===== src/rtl/playback_pkg.sv =====
// Shared definitions for the playback sequencer.
// Holds the FSM state encoding, the decoded user command type, the default
// timing parameters and the command priority helper used by the top level.
package playback_pkg;

    // clk cycles per duration tick, idle cycles after a note pulse, position width
    localparam int DEF_TICK_DIV = 250000;
    localparam int DEF_SETTLE   = 2;
    localparam int DEF_POS_W    = 9;

    typedef enum logic [2:0] {
        ST_IDLE   = 3'd0,
        ST_PLAY   = 3'd1,
        ST_PAUSE  = 3'd2,
        ST_DONE   = 3'd3,
        ST_REWIND = 3'd4
    } state_t;

    typedef enum logic [2:0] {
        CMD_NONE      = 3'd0,
        CMD_STOP      = 3'd1,
        CMD_PAUSE     = 3'd2,
        CMD_PLAY      = 3'd3,
        CMD_STEP_BACK = 3'd4,
        CMD_STEP_FWD  = 3'd5
    } cmd_t;

    // Collapse simultaneous command pulses to the single winner:
    // stop > pause > play > step_back > step_fwd.
    function automatic cmd_t pick_cmd(input logic stop, input logic pause,
                                      input logic play, input logic step_back,
                                      input logic step_fwd);
        if (stop)
            return CMD_STOP;
        else if (pause)
            return CMD_PAUSE;
        else if (play)
            return CMD_PLAY;
        else if (step_back)
            return CMD_STEP_BACK;
        else if (step_fwd)
            return CMD_STEP_FWD;
        else
            return CMD_NONE;
    endfunction

endpackage


===== src/rtl/playback_sequencer_tick_gen.sv =====
// Duration tick divider.
// Counts enabled clk cycles 0..DIV-1 and raises tick for the cycle in which
// the count sits at DIV-1. Holding enable low freezes the count; clear
// returns it to 0 and wins over enable.
// Ports:
//   clk, rst  : clock, asynchronous active-low reset
//   enable    : count this cycle
//   clear     : force count to 0 at the next edge
//   tick      : single-cycle pulse on the last counted cycle of each period
module tick_gen #(
    parameter int DIV = 4
) (
    input  logic clk,
    input  logic rst,
    input  logic enable,
    input  logic clear,
    output logic tick
);

    localparam int CW = (DIV < 2) ? 1 : $clog2(DIV);

    logic [CW-1:0] cnt;

    assign tick = enable && (cnt == CW'(DIV - 1));

    always_ff @(posedge clk or negedge rst) begin
        if (!rst)
            cnt <= '0;
        else if (clear)
            cnt <= '0;
        else if (enable)
            cnt <= tick ? '0 : cnt + 1'b1;
    end

endmodule


===== src/rtl/playback_sequencer.sv =====
// Playback sequencer: walks a note_shifter through a song.
// Times each note in ticks of TICK_DIV clk cycles, pulses note_advance when
// a note's duration expires, supports pause/resume, manual stepping, and a
// rewind that reverses the shifter back to the start of the song before a
// new song selection is applied. After every note pulse the block waits
// SETTLE cycles (shifter ROM latency) before it samples note_dur/next_valid
// or accepts commands again.
// Ports:
//   clk, rst                        : clock, asynchronous active-low reset
//   play/pause/stop/step_fwd/back   : single-cycle command pulses
//   song_req                        : requested song
//   note_dur                        : current note duration in ticks (0 = 1)
//   next_valid                      : a note follows the current one
//   note_advance, note_reverse      : single-cycle pulses to note_shifter
//   song_sel                        : song applied to note_shifter
//   playing                         : high exactly in PLAY
//   busy                            : settling after a pulse or rewinding
//   pos                             : notes advanced from song start
//   fsm_state                       : current FSM state for observation
module playback_sequencer
    import playback_pkg::*;
#(
    parameter int TICK_DIV = DEF_TICK_DIV,
    parameter int SETTLE   = DEF_SETTLE,
    parameter int POS_W    = DEF_POS_W
) (
    input  logic             clk,
    input  logic             rst,
    input  logic             play,
    input  logic             pause,
    input  logic             stop,
    input  logic             step_fwd,
    input  logic             step_back,
    input  logic [1:0]       song_req,
    input  logic [7:0]       note_dur,
    input  logic             next_valid,
    output logic             note_advance,
    output logic             note_reverse,
    output logic [1:0]       song_sel,
    output logic             playing,
    output logic             busy,
    output logic [POS_W-1:0] pos,
    output state_t           fsm_state
);

    localparam int SW = (SETTLE < 1) ? 1 : $clog2(SETTLE + 1);

    state_t           state, state_d;
    logic [POS_W-1:0] pos_d;
    logic [SW-1:0]    settle_cnt, settle_d;
    logic [7:0]       dur_cnt, dur_d;
    logic             pending, pend_d;
    logic [1:0]       song_d;

    logic             settling;
    logic             tick, tick_en, tick_clr;
    logic             adv, rev;
    logic             can_adv, expire;
    logic [7:0]       eff_dur;
    cmd_t             cmd;

    tick_gen #(.DIV(TICK_DIV)) u_tick (
        .clk    (clk),
        .rst    (rst),
        .enable (tick_en),
        .clear  (tick_clr),
        .tick   (tick)
    );

    assign settling = (settle_cnt != '0);
    assign eff_dur  = (note_dur == 8'd0) ? 8'd1 : note_dur;
    assign can_adv  = next_valid && (pos != {POS_W{1'b1}});
    // Expiry is judged on the tick that completes the last tick of the note,
    // so the pulse lands in the same cycle as that tick.
    assign expire   = tick && (({1'b0, dur_cnt} + 9'd1) >= {1'b0, eff_dur});

    always_ff @(posedge clk or negedge rst) begin
        if (!rst) begin
            state      <= ST_IDLE;
            pos        <= '0;
            settle_cnt <= '0;
            dur_cnt    <= '0;
            pending    <= 1'b0;
            song_sel   <= 2'd0;
        end else begin
            state      <= state_d;
            pos        <= pos_d;
            settle_cnt <= settle_d;
            dur_cnt    <= dur_d;
            pending    <= pend_d;
            song_sel   <= song_d;
        end
    end

    always_comb begin
        state_d  = state;
        pos_d    = pos;
        dur_d    = dur_cnt;
        pend_d   = pending;
        song_d   = song_sel;
        settle_d = settling ? settle_cnt - 1'b1 : settle_cnt;
        adv      = 1'b0;
        rev      = 1'b0;
        tick_en  = 1'b0;
        tick_clr = 1'b0;
        // Commands that arrive while settling are dropped, not deferred.
        cmd      = settling ? CMD_NONE
                            : pick_cmd(stop, pause, play, step_back, step_fwd);

        if ((state == ST_PLAY || state == ST_PAUSE || state == ST_DONE) &&
            (song_req != song_sel))
            pend_d = 1'b1;

        case (state)
            ST_IDLE: begin
                tick_clr = 1'b1;
                dur_d    = '0;
                if (!settling) begin
                    if (song_req != song_sel && pos != '0) begin
                        // Shifter must be back at note 0 before switching songs.
                        state_d = ST_REWIND;
                        pend_d  = 1'b1;
                    end else begin
                        if (song_req != song_sel)
                            song_d = song_req;
                        case (cmd)
                            CMD_PLAY:      state_d = ST_PLAY;
                            CMD_STEP_FWD:  adv = can_adv;
                            CMD_STEP_BACK: rev = (pos != '0);
                            default: ;
                        endcase
                    end
                end
            end

            ST_PLAY: begin
                tick_en = !settling;
                if (tick)
                    dur_d = dur_cnt + 8'd1;
                if (cmd == CMD_STOP) begin
                    state_d = ST_REWIND;
                end else begin
                    if (expire) begin
                        if (can_adv) begin
                            adv      = 1'b1;
                            dur_d    = '0;
                            tick_clr = 1'b1;
                        end else begin
                            state_d = ST_DONE;
                        end
                    end
                    // A pause coinciding with expiry still lets the note change.
                    if (cmd == CMD_PAUSE && state_d == ST_PLAY)
                        state_d = ST_PAUSE;
                end
            end

            ST_PAUSE: begin
                case (cmd)
                    CMD_STOP: state_d = ST_REWIND;
                    CMD_PLAY: state_d = ST_PLAY;
                    // A manual step starts the new note from a fresh count.
                    CMD_STEP_FWD: begin
                        if (can_adv) begin
                            adv      = 1'b1;
                            dur_d    = '0;
                            tick_clr = 1'b1;
                        end
                    end
                    CMD_STEP_BACK: begin
                        if (pos != '0) begin
                            rev      = 1'b1;
                            dur_d    = '0;
                            tick_clr = 1'b1;
                        end
                    end
                    default: ;
                endcase
            end

            ST_DONE: begin
                tick_clr = 1'b1;
                dur_d    = '0;
                if (cmd == CMD_PLAY || cmd == CMD_STOP)
                    state_d = ST_REWIND;
            end

            ST_REWIND: begin
                tick_clr = 1'b1;
                dur_d    = '0;
                if (!settling) begin
                    if (pos == '0) begin
                        state_d = ST_IDLE;
                        if (pending)
                            song_d = song_req;
                        pend_d = 1'b0;
                    end else begin
                        rev = 1'b1;
                    end
                end
            end

            default: state_d = ST_IDLE;
        endcase

        if (adv) begin
            pos_d    = pos + 1'b1;
            settle_d = SW'(SETTLE);
        end
        if (rev) begin
            pos_d    = pos - 1'b1;
            settle_d = SW'(SETTLE);
        end
    end

    // Pulses are decoded from live command inputs in IDLE/PAUSE, so they are
    // gated by rst to stay low throughout reset.
    assign note_advance = adv & rst;
    assign note_reverse = rev & rst;
    assign playing      = (state == ST_PLAY);
    assign busy         = settling || (state == ST_REWIND);
    assign fsm_state    = state;

endmodule


===== config.mk =====
export PLATFORM = asap7
export DESIGN_NAME = playback_sequencer
export DESIGN_NICKNAME = d
export VERILOG_FILES = /design/src/rtl/playback_pkg.sv /design/src/rtl/playback_sequencer_tick_gen.sv /design/src/rtl/playback_sequencer.sv
export SDC_FILE = /design/constraint.sdc
export NUM_CORES = 1
export LEC_CHECK = 0
export BUFFER_PORTS_ARGS = -buffer_cell BUFx2_ASAP7_75t_R
export CAP_MARGIN = 40
export CORE_MARGIN = 1
export CORE_UTILIZATION = 30
export CORNER = TC
export DETAILED_ROUTE_END_ITERATION = 8
export PLACE_DENSITY = 0.44
export SETUP_SLACK_MARGIN = 50.0
export SLEW_MARGIN = 15
export SYNTH_ARGS = -nofsm -noshare
export SYNTH_HDL_FRONTEND = slang
export SYNTH_SLANG_ARGS = --single-unit

===== constraint.sdc =====
# times in ps, capacitances in fF
create_clock -name clk -period 680 [get_ports clk]
set_input_delay 102 -clock clk [delete_from_list [all_inputs] [get_ports clk]]
set_output_delay 102 -clock clk [all_outputs]
set_load 10 [all_outputs]

== Word level (Yosys, flattened, before mapping) ==
Cells that the tools add are included.
Widths: inputs -> output; s select.
Storage, ports and cells
  output and inout bits: 18
  word-level logic and storage cells: 135
  flip-flop bits (word level): 43
  input port bits: 18
Cells by class
  reduce and logical (&&, ||, !) cells: 25
  order comparisons: 1
  equality and inequality tests: 25
  muxes and demuxes: 69
  add/subtract/negate cells: 6
  bitwise gates (word level): 2
Operators with widths (number)
  $mux 8: 7
  $mux 18: 3
  $mux 3: 18
  $pmux 8 s3: 1
  $mux 1: 20
  $add 18x1->18 const B: 1
  $eq 18x18->1 const B: 1
  $mux 2: 9
  $mux 9: 2
  $pmux 8 s2: 1
  $pmux 3 s5: 1
  $eq 3x2->1 const B: 4
  $ne 2x2->1 const B: 6
  $add 8x1->9 const B: 1
  $add 9x1->9 const B: 1
  $eq 3x1->1 const B: 3
  $eq 3x3->1 const B: 3
  $ge 9x8->1: 1
  $logic_not 9->1: 1
  $ne 3x3->1 const B: 3
  $ne 9x9->1 const B: 1
  $pmux 1 s3: 3
  $reduce_bool 9->1: 1
  $sub 9x1->9 const B: 1
  other kinds (20): 35

== Logic depth before layout (Yosys ltp) ==
Gate-level depths: netlist (run 1).
  depth in word-level cells: 14
  depth in mapped cells: 13
  mapped depth without buffers: 10

== Cells and area by module ==
A second synthesis (run 1) with hierarchy kept.
Second synthesis, totals
  cells, all modules: 385
  area, all modules: 50.884 µm²
By module, submodules not included
  playback_sequencer: sequential area each 9.477 µm², times used 1, cells each 292, area an instance 36.683 µm²
  tick_gen: sequential area each 6.823 µm², times used 1, cells each 93, area an instance 14.201 µm²

== Least setup slack after synthesis (run 1) ==
No wires, ideal clock.
  path type: register to register
  from: register state[1], in the netlist fsm_state[1]
  to: register pos[6]
  path slack: 193.5 ps
  data required time: 671.3 ps
  stages on the path, launching flop included: 14
  clock period less this slack: 486.5 ps
  setup time: 8.7 ps
  buffers on the path: 3
  data arrival time: 477.8 ps
  cell sequence: DFFASRHQNx1 BUFx2 INVx1 AND3x1 OR3x1 AO32x1 BUFx2 BUFx3 FAx1 OR4x1 OR3x1 INVx1 AO21x1 XNOR2x2
Between the ends
  word-level cells in the longest chain between the ends: 8
  elaborated cells between the ends (all ways): 13
  classes of those cells: eq/ne: 3; mux: 6; reduce/logical: 4
Ends and longest elaborated chain
  start: declaration: line playback_sequencer.sv:48  | state_t state, state_d;
  start signal: assignment: line playback_sequencer.sv:86  | state <= state_d;
  $eq 3x1->1: line playback_sequencer.sv:114  | case (state)
  $mux 1: line playback_sequencer.sv:114
  $logic_and 1x1->1: line playback_sequencer_tick_gen.sv:24  | assign tick = enable && (cnt == CW'(DIV - 1));
  $logic_and 1x1->1: line playback_sequencer.sv:75  | assign expire = tick && (({1'b0, dur_cnt} + 9'd1) >= {1'b0, eff_dur});
  $mux 1: line playback_sequencer.sv:143  | if (expire) begin
  $mux 1: line playback_sequencer.sv:140  | if (cmd == CMD_STOP) begin
  $pmux 1 s3: line playback_sequencer.sv:114
  $reduce_bool 2->1 (no line)
  end signal: assignment: line playback_sequencer.sv:87  | pos <= pos_d;
  end: declaration: line playback_sequencer.sv:42  | output logic [POS_W-1:0] pos,
Several ways; a longest one is shown, not always the timed one.
A chain may end at the register's enable or synchronous reset.

== Final worst setup path (run 1) ==
  from: register dur_cnt[2]
  to: output note_advance
Between the ends
  word-level cells in the longest chain between the ends: 7
Ends and longest elaborated chain
  start: declaration: line playback_sequencer.sv:51  | logic [7:0] dur_cnt, dur_d;
  start signal: assignment: line playback_sequencer.sv:89  | dur_cnt <= dur_d;
  $add 8x1->9: line playback_sequencer.sv:75
  $ge 9x8->1: line playback_sequencer.sv:75
  $logic_and 1x1->1: line playback_sequencer.sv:75
  $mux 1: line playback_sequencer.sv:143
  $mux 1: line playback_sequencer.sv:140
  $pmux 1 s3: line playback_sequencer.sv:114
  $and 1x1->1: line playback_sequencer.sv:218  | assign note_advance = adv & rst;
  end: declaration: line playback_sequencer.sv:37  | output logic note_advance,
No other way between the ends.

==> key figures, run 1 <==
Synth
  • Synth warn: 1
  • Compound-gate portion of the synthesized area: 18.3%
  • Sequential area share after synthesis: 33.9%
  • Commonest cells post-synth: INVx1 (48), DFFASRHQNx1 (43), AO21x1 (26)
  • Area leader, netlist: DFFASRHQNx1
  • Top post-synthesis cells by area: DFFASRHQNx1 (34%), OA21x2 (5.3%), AO21x1 (4.7%)
  • Post-synthesis adder-cell area fraction: 1.24%
  • Avg Cell Area, Syn: 0.128 sq um
  • Area share of xor/xnor cells in the synthesized design: 8.51%
  • Cell count after synthesis: 375
  • Ys async rst share: 100%
  • Count leader, synth: INVx1
  • Simple-Gate Fraction of Synth Area: 30.1%
  • Top-area cell type share of the netlist area: 33.9%
  • Largest family of logic cells by synthesized area: simple AND/OR/NAND/NOR gates
  • Post-synthesis register bit count: 43
  • Ys flop type: DFFASRHQNx1
  • Post-Syn Area: 48.1 sq um
  • Synth unique cells: 36

Timing
  • Clock skew: 4.69 ps
  • FMAX: 1650 MHz
  • Tmin final: 605 ps
  • Final hold vios: 0
  • RSZ-0062 raised after global routing: no
  • Period utilisation layout: 89.0%
  • Final setup violation count: 0
  • Final setup TNS: 0 ps
  • Relative slew slack: 61.7%
  • Worst Tran Pin Value: 122 ps
  • Slew Viols, Final: 0

Detailed routing
  • 1st-iter DRT viols: 97
  • 1st-pass router iterations: 4
  • Vias/cell: 6.62
  • DR WL/cell: 1.88 um
  • Routed vias: 3599
  • Total Routed Length: 1020 um
  • DRT antenna net count: 0
  • Residual DRC count: 0

Cells and area
  • # diodes: 0
  • Layout area overhead: 15.1%
  • NumNets Final: 470
  • Fill cell count: 796
  • Final cell count without fillers: 544
  • Multi-input logic area: 28.0 sq um
  • Layout cell share with drive strength beyond 1: 31.4%
  • FF+latch area: 16.3 sq um

Worst setup path
  • Worst reg2reg startpoint: pos[4]$_DFFE_PN0P_
  • Most common cell on crit path: XNOR2x1
  • RR Endpoint: pos[6]$_DFFE_PN0P_
  • Reg2Reg Setup Slack: 190 ps
  • Critical Path Stages: 9
  • Slowest stage delay, CP: 90 ps
  • WP buf/inv: 1
  • CP arrival: 503 ps
  • Crit start category: flip-flop
  • CP Data Required Time: 578 ps
  • CP Cell Sequence: OR5x2 > XNOR2x1 > XNOR2x1 > OR4x1 > AO21x1 > NAND2x1 > AO32x1 > AND2x2 > BUFx2
  • Crit-path leading delay family: simple AND/OR/NAND/NOR gates
  • Slowest cell on crit path: DFFASRHQNx1
  • Path depth of the worst reg2reg path: 11
  • Critical path class: flip-flop to primary output
  • CP max FO: 10
  • CP endpoint kind: primary output

Global route
  • Number of global-route vias before repair: 3229
  • Global Route Usage Sum: 5.90%
  • First-pass GRT wire length: 1610 um
  • Pin count of the biggest net entering global routing: 30
  • Total gr overflow: 0

Clock tree
  • Max Buffers Root-to-Sink: 2
  • Reg clk slew, reported paths: 28 ps
  • Clk Latency, worst-skew pair: 60 ps
  • H-tree levels: 2
  • CTS Hold Bufs: 0
  • CTS tree: done
  • CTS Buf Count: 5
  • Num Clock Sinks: 43
  • Root Driver: BUFx4

Placement
  • Gp weighted congestion: 0.518
  • Detailed Place HPWL: 743 um
  • Buffers on Ports: 35
  • Dpl cells: 527

Die
  • Initial Util: 30.7%
  • CORE AREA: 157 sq um
  • Chip height: 14.7 um
  • Rows: 46
  • Die area: 215 sq um
  • I/O pins: 36
  • Die W: 14.7 um

Worst hold path
  • Worst min path class: input pin to async pin

Power and ir drop
  • Max VDD drop: 0.00177 V
  • Lkg Pwr: 41.4 nW
  • Pwr dens: 6160 nW/um^2
  • Overall power: 341 uW

Flow run
  • MaxCap Viol Count: 0

Run status
  • Status: complete, no violations
## worst reg2reg max path: stages, from the launching register on
cell,delay [ps]
DFFASRHQNx1,95
AND4x1,52
AND5x1,46
OR3x1,24
AO32x1,27
BUFx3,40
FAx1,62
OR4x1,48
OR3x1,30
INVx1,9
AO21x1,20
XNOR2x2,23
## per-layer routing
| layer | routed length [um] | GRT usage, % |
|---|---|---|
| M7 | 0 | 0 |
| M6 | 0 | 0 |
| M5 | 23 | 1.51 |
| M4 | 60 | 2.03 |
| M3 | 496 | 11.7 |
| M2 | 441 | 13.6 |
## sequential cells by signal (all words and copies together), names as in the netlist
| register | count |
|---|---|
| u_tick.cnt | 18 |
| pos | 9 |
| fsm_state | 3 |
| pending | 1 |
| dur_cnt | 8 |
| song_sel | 2 |
| settle_cnt | 2 |
## worst max-delay path by stage
stage,startpoint,end
floorplan,fsm_state[1]$_DFFE_PN0P_,pos[6]$_DFFE_PN0P_
global placement,dur_cnt[0]$_DFFE_PN0P_,note_advance
detailed placement,dur_cnt[0]$_DFFE_PN0P_,note_advance
CTS,dur_cnt[0]$_DFFE_PN0P_,note_advance
global route,dur_cnt[2]$_DFFE_PN0P_,note_advance
finish,dur_cnt[2]$_DFFE_PN0P_,note_advance
## cells in the final DEF (no fill, tap or decap), types with 6 or more instances in the layout
cell and instances:
AND2x2 22, AND3x1 23, AND4x1 6, AO21x1 26, AO32x1 6, BUFx2 35
BUFx3 11, DFFASRHQNx1 43, INVx1 48, NAND2x1 15, NOR2x1 22, OA211x2 7
OA21x2 25, OAI21x1 9, OR2x2 6, OR3x1 19, OR4x1 18, OR5x1 7
TIEHIx1 43, XNOR2x1 6, XNOR2x2 11, XOR2x2 8
## per-stage QoR
step | worst slack [ps] | cell area [sq um] | utilization, % | hold WS [ps]
after floorplan | 194 | 50.0 | - | 61.0
after global placement | 125 | 53.7 | 34.2 | 64.8
after detailed placement | 121 | 53.7 | 34.2 | 64.5
after CTS | 51.0 | 54.6 | 34.8 | 46.0
after global routing | 54.2 | 55.4 | 35.3 | 45.8
final | 74.5 | 55.4 | 35.3 | 45.9
## layout make-up
class,instances,area share (%)
tie cells,43,3.39
inverters,49,3.89
clock inverters,2,0.316
multi-input cells,263,50.5
flip-flops and latches,43,29.4
well taps,92,4.84
repair buffers,46,6.34
clock buffers,6,1.29
## repair_timing
item	4_1_cts	5_1_grt
setup buffers	0	9
endpoints found under the setup margin	0	1
resized for setup	0	1
## cells by family (layout without fill, tap and decap cells)
logic type                 count (synthesis)  count (layout)
xor gates and xnor gates                  25              25
buffers and inverters                     68             103
adders and majority gates                  4               4
DFF                                       43              43
and+or+nand+nor                          151             151
other                                      1              43
AOI/OAI and AO/OA                         83              83
## where the power goes
group          internal (mW)  switching (mW)  leakage [nW]
Combinational         0.0721           0.128          33.5
Sequential            0.0677          0.0241          6.77
Clock                 0.0211          0.0283          1.11
Total                  0.161           0.180          41.4
Power figures use the tool's default switching activity.
==> run 2, diff against run 1 <==
--- a/config.mk
+++ b/config.mk
@@ -5,11 +5,13 @@
 export SDC_FILE = /design/constraint.sdc
 export NUM_CORES = 1
 export LEC_CHECK = 0
+export ABC_AREA = 1
 export BUFFER_PORTS_ARGS = -buffer_cell BUFx2_ASAP7_75t_R
 export CAP_MARGIN = 40
 export CORE_MARGIN = 1
 export CORE_UTILIZATION = 30
 export CORNER = TC
+export CTS_BUF_LIST = BUFx16f_ASAP7_75t_R
 export DETAILED_ROUTE_END_ITERATION = 8
 export PLACE_DENSITY = 0.44
 export SETUP_SLACK_MARGIN = 50.0
==> run 2 against run 1 <==
Sequential share of layout area down 4.7 points. Utilization shrank 0.73 points. Final cell count increased by 20%. Register-to-register slack got worse by 7 ps. Largest power group unchanged. Final area is 19% higher. Maximum frequency rose by 6.6%. Critical endpoint unchanged. Highest routed layer unchanged. Combinational power grew 63%. Critical path type unchanged.
==> key figures, run 2 <==
Run status
  • Status: complete, no violations

Timing
  • Relative slew slack: 65.9% (+4.2 points)
  • Worst Tran Pin Value: 109 ps (-13.3 ps)
  • Final setup violation count: 0 (unchanged)
  • Period utilisation layout: 83.5% (-5.5 points)
  • Final hold vios: 0 (unchanged)
  • RSZ-0062 raised after global routing: no
  • Final setup TNS: 0 ps (unchanged)
  • FMAX: 1760 MHz (+6.6%)
  • Tmin final: 568 ps (-37.4 ps)
  • Slew Viols, Final: 0 (unchanged)
  • Clock skew: 2.43 ps (-2.26 ps)

Synth
  • Cell count after synthesis: 474 (+26%)
  • Top post-synthesis cells by area: DFFASRHQNx1 (28%), NAND2x1 (9.6%), NOR2x1 (7.0%)
  • Commonest cells post-synth: INVx1 (70), NAND2x1 (63), NOR2x1 (46)
  • Count leader, synth: INVx1
  • Ys flop type: DFFASRHQNx1
  • Ys async rst share: 100% (unchanged)
  • Area leader, netlist: DFFASRHQNx1
  • Post-Syn Area: 57.7 sq um (+20%)
  • Post-synthesis register bit count: 43 (unchanged)
  • Synth warn: 1 (unchanged)
  • Synth unique cells: 36 (unchanged)
  • Top-area cell type share of the netlist area: 28.3% (-5.6 points)
  • Avg Cell Area, Syn: 0.122 sq um (-5.2%)
  • Sequential area share after synthesis: 28.3% (-5.6 points)

Clock tree
  • CTS tree: done
  • Root Driver: BUFx16f
  • Reg clk slew, reported paths: 12 ps (-17 ps)
  • H-tree levels: 2 (unchanged)
  • Clk Latency, worst-skew pair: 42 ps (-18 ps)
  • PostCTS Resize Cnt: 0 (unchanged)
  • CTS Hold Bufs: 0 (unchanged)
  • Post-CTS Setup Repair Bufs: 0 (unchanged)
  • CTS Buf Count: 5 (unchanged)
  • Max Buffers Root-to-Sink: 2 (unchanged)
  • Num Clock Sinks: 43 (unchanged)

Cells and area
  • # diodes: 0 (unchanged)
  • Most frequent cells in the layout: INVx1 (70), NAND2x1 (63), NOR2x1 (46)
  • Layout area overhead: 14.1%
  • Fill cell count: 972 (+22%)
  • Max FFs per register: 18 (unchanged)
  • Largest registers: u_tick.cnt: 18 flops, pos: 9 flops, dur_cnt: 8 flops
  • NumNets Final: 569 (+21%)
  • Layout cell share with drive strength beyond 1: 20.9% (-11 points)
  • Commonest non-fill, non-tap cell in the layout: INVx1
  • Reg with most FFs: u_tick.cnt
  • Final cell count without fillers: 653 (+20%)

Die
  • Rows: 51 (+11%)
  • Die area: 252 sq um (+17%)
  • Die W: 15.9 um (+8.2%)
  • Chip height: 15.9 um (+8.2%)
  • CORE AREA: 190 sq um (+21%)
  • Initial Util: 30.3% (-0.37 points)
  • I/O pins: 36 (unchanged)

Global route
  • Pin count of the biggest net entering global routing: 31 (+3.3%)
  • Number of global-route vias before repair: 3944 (+22%)
  • First-pass GRT wire length: 1930 um (+20%)
  • Global Route Usage Sum: 5.98% (+0.084 points)
  • Total gr overflow: 0 (unchanged)

Detailed routing
  • Max layer used: M5
  • Vias/cell: 6.26 (-5.4%)
  • M3 WL: 595 um (+20%)
  • Residual DRC count: 0 (unchanged)
  • 1st-iter DRT viols: 58 (-40%)
  • M2 wire length: 499 um (+13%)
  • DRT antenna net count: 0 (unchanged)
  • Total Routed Length: 1180 um (+16%)
  • 1st-pass router iterations: 4 (unchanged)
  • Routed vias: 4087 (+14%)
  • WL M4: 62 um (+3.3%)
  • DR WL/cell: 1.81 um (-3.6%)

Power and ir drop
  • Pwr dens: 7610 nW/um^2 (+24%)
  • Lkg Pwr: 48.2 nW (+16%)
  • Max VDD drop: 0.00210 V (+19%)
  • Overall power: 501 uW (+47%)

Worst hold path
  • Worst min path class: flip-flop to flip-flop

Worst setup path
  • Slowest cell on crit path: DFFASRHQNx1
  • CP max FO: 11 (+1)
  • Crit start category: flip-flop
  • Slowest stage delay, CP: 76 ps (-14 ps)
  • CP Data Required Time: 578 ps (about the same)
  • CP Cell Sequence: NAND2x2 > INVx4 > AND3x1 > AND2x2 > NAND3x1 > AOI21x1 > AOI21x1 > NAND2x1 > AND2x2 > BUFx2
  • CP endpoint kind: primary output
  • CP arrival: 466 ps (-37 ps)
  • Critical path class: flip-flop to primary output

Placement
  • Detailed Place HPWL: 948 um (+28%)
  • Gp weighted congestion: 0.557 (+7.6%)
  • Dpl cells: 645 (+22%)
  • Buffers on Ports: 35 (unchanged)

Flow run
  • MaxCap Viol Count: 0 (unchanged)
[run 2: cell types whose count changed in the layout (fill, tap and decap cells not counted), sizes merged, moves of 17 or more]
cell	change
INV	+31
NOR2	+27
AOI21	+22
XOR2	+17
OA21	-18
OAI21	+21
OR4	-18
XNOR2	-17
NAND2	+55
[run 2: cell families (layout without fill, tap and decap cells)]
group                      Yosys count  in the layout  share of synthesized area [%]
and+or+nand+nor                    210            210                           35.9
DFF                                 43             43                           28.3
adders and majority gates            2              2                          0.581
buffers and inverters               88            123                           8.19
AOI/OAI and AO/OA                  105            105                           20.0
other                                1             43                         0.0758
xor gates and xnor gates            25             25                           6.98
[run 2: final timing paths]
| path | slack [ps] | endpoint | startpoint | cells after the start |
|---|---|---|---|---|
| setup / recovery | 112 | note_advance | settle_cnt[1]$_DFFE_PN0P_ | 10 |
| hold / removal | 58 | u_tick.cnt[17]$_DFFE_PN0P_ | u_tick.cnt[17]$_DFFE_PN0P_ | 1 |
| setup reg to reg | 183 | pos[8]$_DFFE_PN0P_ | pos[3]$_DFFE_PN0P_ | 13 |
| hold reg to reg | 58 | u_tick.cnt[17]$_DFFE_PN0P_ | u_tick.cnt[17]$_DFFE_PN0P_ | 1 |
| max in group asynchronous | 520 | settle_cnt[1]$_DFFE_PN0P_ | rst | 2 |
| min in group asynchronous | 68 | u_tick.cnt[16]$_DFFE_PN0P_ | rst | 1 |
[run 2: per-layer routing]
metal / track usage [%] / vias up
M1: - / 1650
M2: 14.0 / 2283
M3: 12.3 / 129
M4: 1.79 / 25
M5: 1.00 / 0
M6: 0 / 0
M7: 0 / -
[run 2: final cells by class]
cell class                 count  area [sq um]  area share [%]
timing repair buffer          36          2.64            4.01
sequential                    43          16.3            24.8
multi-input combinational    342          36.6            55.6
clock buffer                   5          1.60            2.44
tie                           43          1.88            2.86
clock inverter                 3         0.190           0.288
inverter                      79          3.62            5.49
tap                          102          2.97            4.52
[run 2: critical path, delay by kind of cell (launching register included)]
family                 cells  cell delay (ps)
buffers and inverters      2               55
AO/OA/AOI/OAI              2               63
flip-flops                 1               76
AND/OR/NAND/NOR            6              225
[run 2: report_power, final]
group / total (mW) / internal, mW / switching, mW
Sequential: 0.0910 / 0.0711 / 0.0200
Combinational: 0.326 / 0.107 / 0.218
Clock: 0.0841 / 0.0521 / 0.0321
Total: 0.501 / 0.230 / 0.270
[run 2: through the flow]
stage,worst slack [ps],cell area (sq um),util (%),hold WS (ps)
floorplan,215,59.5,-,54.9
global placement,160,64.0,33.6,57.4
detailed placement,157,64.0,33.6,58.0
CTS,108,65.8,34.6,57.8
global route,89.6,65.8,34.6,60.3
finish,112,65.8,34.6,57.6
==> run 3, diff against run 2 <==
==> constraint.sdc (replaced) <==
# times in ps, capacitances in fF
create_clock -name clk -period 530 [get_ports clk]
set_input_delay 79.5 -clock clk [delete_from_list [all_inputs] [get_ports clk]]
set_output_delay 79.5 -clock clk [all_outputs]
set_load 10 [all_outputs]
==> run 3 against run 2 <==
Global-route usage is 0.16 points higher. First-iteration DRC count is 1.7% lower. Register-to-register slack worse by 110 ps. Clock-buffer cell count stayed put. Setup slack worse by 51 ps. Sequential power is 25% higher. Die area stayed put. Final cell count is 2.8% higher. Flip-flop and latch count stayed put. Critical path type unchanged. Largest power group unchanged. Highest routed layer unchanged.
==> key figures, run 3 (synthesis results as in run 2) <==
Run status
  • Status: complete, no violations

Power and ir drop
  • Clock Power Share: 16.6% (-0.2 points)
  • Sequential share of power: 17.2% (-1.0 points)
  • Sw frac: 53.5% (-0.46 points)
  • Pwr dens: 9740 nW/um^2 (+28%)
  • Lkg Pwr: 52.2 nW (+8.4%)
  • P_int: 307 uW (+33%)
  • NetSw: 354 uW (+31%)
  • Max VDD drop: 0.00235 V (+12%)
  • Logic gate share of total power: 66.2% (+1.2 points)

Detailed routing
  • DRT antenna net count: 0 (unchanged)
  • Residual DRC count: 0 (unchanged)
  • M2 wire length: 514 um (+3.0%)
  • M3 WL: 620 um (+4.2%)
  • Routed vias: 4243 (+3.8%)
  • Vias/cell: 6.32 (+1.0%)
  • 1st-pass router iterations: 2 (-2)
  • 1st-iter DRT viols: 57 (-1.7%)
  • DR WL/cell: 1.83 um (+1.5%)
  • WL M4: 69 um (+11%)
  • Total Routed Length: 1230 um (+4.3%)

Global route
  • Total gr overflow: 0 (unchanged)
  • Global Route Usage Sum: 6.14% (+0.16 points)
  • Pin count of the biggest net entering global routing: 33 (+6.5%)
  • First-pass GRT wire length: 1980 um (+2.5%)
  • Number of global-route vias before repair: 4012 (+1.7%)

Timing
  • Tmin final: 469 ps
  • Final hold vios: 0 (unchanged)
  • Final setup TNS: 0 ps (unchanged)
  • Slew Viols, Final: 0 (unchanged)
  • Period utilisation layout: 88.6%
  • RSZ-0062 raised after global routing: yes
  • Clock skew: 2.94 ps (+0.503 ps)
  • Worst Hold Slack: 43.9 ps (-13.7 ps)
  • Relative slew slack: 68.4% (+2.5 points)
  • Worst Tran Pin Value: 101 ps (-7.97 ps)
  • FMAX: 2130 MHz
  • Final setup violation count: 0 (unchanged)

Cells and area
  • NumNets Final: 587 (+3.2%)
  • Most frequent cells in the layout: INVx1 (69), NAND2x1 (62), NOR2x1 (45)
  • Layout cell share with drive strength beyond 1: 24.1% (+3.2 points)
  • # diodes: 0 (unchanged)
  • Largest registers: u_tick.cnt: 18 flops, pos: 9 flops, dur_cnt: 8 flops
  • Layout area overhead: 17.6%
  • Final Util: 35.6% (+1.1 points)
  • Max FFs per register: 18 (unchanged)
  • Commonest non-fill, non-tap cell in the layout: INVx1
  • Reg with most FFs: u_tick.cnt
  • Final cell count without fillers: 671 (+2.8%)

Die
  • Rows: 51 (unchanged)
  • Initial Util: 30.3% (unchanged)
  • Die area: 252 sq um (unchanged)
  • Chip height: 15.9 um (unchanged)
  • Die W: 15.9 um (unchanged)
  • CORE AREA: 190 sq um (unchanged)
  • I/O pins: 36 (unchanged)

Worst setup path
  • Most common cell on crit path: AOI21x1
  • WP buf/inv: 2 (unchanged)
  • Slowest stage delay, CP: 70 ps (-6 ps)
  • Reg2Reg Setup Slack: 75 ps (-108 ps)
  • Slowest cell on crit path: DFFASRHQNx1
  • RR Endpoint: u_tick.cnt[2]$_DFFE_PN0P_
  • Crit-path leading delay family: simple AND/OR/NAND/NOR gates
  • Crit start category: flip-flop
  • CP arrival: 390 ps (-76 ps)
  • CP endpoint kind: primary output
  • Critical path class: flip-flop to primary output
  • Path depth of the worst reg2reg path: 13 (unchanged)
  • CP Cell Sequence: NOR2x2 > BUFx6f > XOR2x2 > MAJx2 > AOI21x1 > OAI21x1 > NAND2x1 > AOI21x1 > AOI21x1 > NAND2x1 > AND2x2 > BUFx6f
  • CP Data Required Time: 451 ps (-127 ps)
  • Worst reg2reg startpoint: dur_cnt[0]$_DFFE_PN0P_
  • CP max FO: 6 (-5)

Clock tree
  • Num Clock Sinks: 43 (unchanged)
  • CTS Hold Bufs: 0 (unchanged)
  • Root Driver: BUFx16f
  • Reg clk slew, reported paths: 12 ps (about the same)
  • CTS Buf Count: 5 (unchanged)
  • Max Buffers Root-to-Sink: 2 (unchanged)
  • H-tree levels: 2 (unchanged)
  • CTS tree: done
  • Clk Latency, worst-skew pair: 42 ps (about the same)

Placement
  • Buffers on Ports: 35 (unchanged)
  • Gp weighted congestion: 0.585 (+5.1%)
  • Dpl cells: 650 (+0.78%)
  • Detailed Place HPWL: 964 um (+1.7%)

Flow run
  • MaxCap Viol Count: 0 (unchanged)

Worst hold path
  • Worst min path class: input pin to async pin
## run 3: power by group through the flow
stage               logic, mW  registers (mW)  clock network, mW
floorplan               0.391           0.108                  0
global placement        0.431           0.118                  0
detailed placement      0.430           0.118                  0
CTS                     0.431           0.117              0.112
global route            0.460           0.115              0.115
finish                  0.438           0.114              0.109
## run 3: area by class of cell
cell class | instances | area [sq um]
fill | 985 | 123
multi-input combinational | 342 | 36.8
timing repair buffer | 54 | 4.40
tie | 43 | 1.88
clock buffer | 5 | 1.60
clock inverter | 3 | 0.190
sequential | 43 | 16.3
inverter | 79 | 3.65
tap | 102 | 2.97
## run 3: metrics by stage
| stage | worst slack, ps | power [mW] | cell area [sq um] |
|---|---|---|---|
| 2_1_floorplan | 64.9 | 0.499 | 59.5 |
| 3_3_place_gp | 68.7 | 0.549 | 64.5 |
| 3_5_place_dp | 66.5 | 0.549 | 64.5 |
| 4_1_cts | 52.0 | 0.660 | 66.9 |
| 5_1_grt | 45.3 | 0.690 | 67.8 |
| 6_report | 60.6 | 0.661 | 67.8 |
## run 3: per-layer routing
layer	vias to the layer above	track usage (%)	share of wire, %
M1	1687	-	-
M7	-	0	0
M3	124	12.6	50
M6	0	0	0
M4	26	1.84	5.6
M2	2406	14.0	42
M5	0	1.37	2.2
## run 3: what timing repair did
action	in CTS	in global routing
setup buffers	6	7
setup endpoints to repair	1	2
resized for setup	2	7
pin swaps	1	4
gates cloned	0	0
## run 3: worst max path at each step
| stage | start | to | depth (start not counted) |
|---|---|---|---|
| 4_1_cts | dur_cnt[2]$_DFFE_PN0P_ | note_advance | 12 |
| 6_report | dur_cnt[0]$_DFFE_PN0P_ | note_advance | 12 |
| 3_3_place_gp | dur_cnt[1]$_DFFE_PN0P_ | note_advance | 12 |
| 5_1_grt | dur_cnt[0]$_DFFE_PN0P_ | note_advance | 13 |
| 3_5_place_dp | dur_cnt[1]$_DFFE_PN0P_ | note_advance | 12 |
| 2_1_floorplan | fsm_state[2]$_DFFE_PN0P_ | pos[6]$_DFFE_PN0P_ | 14 |
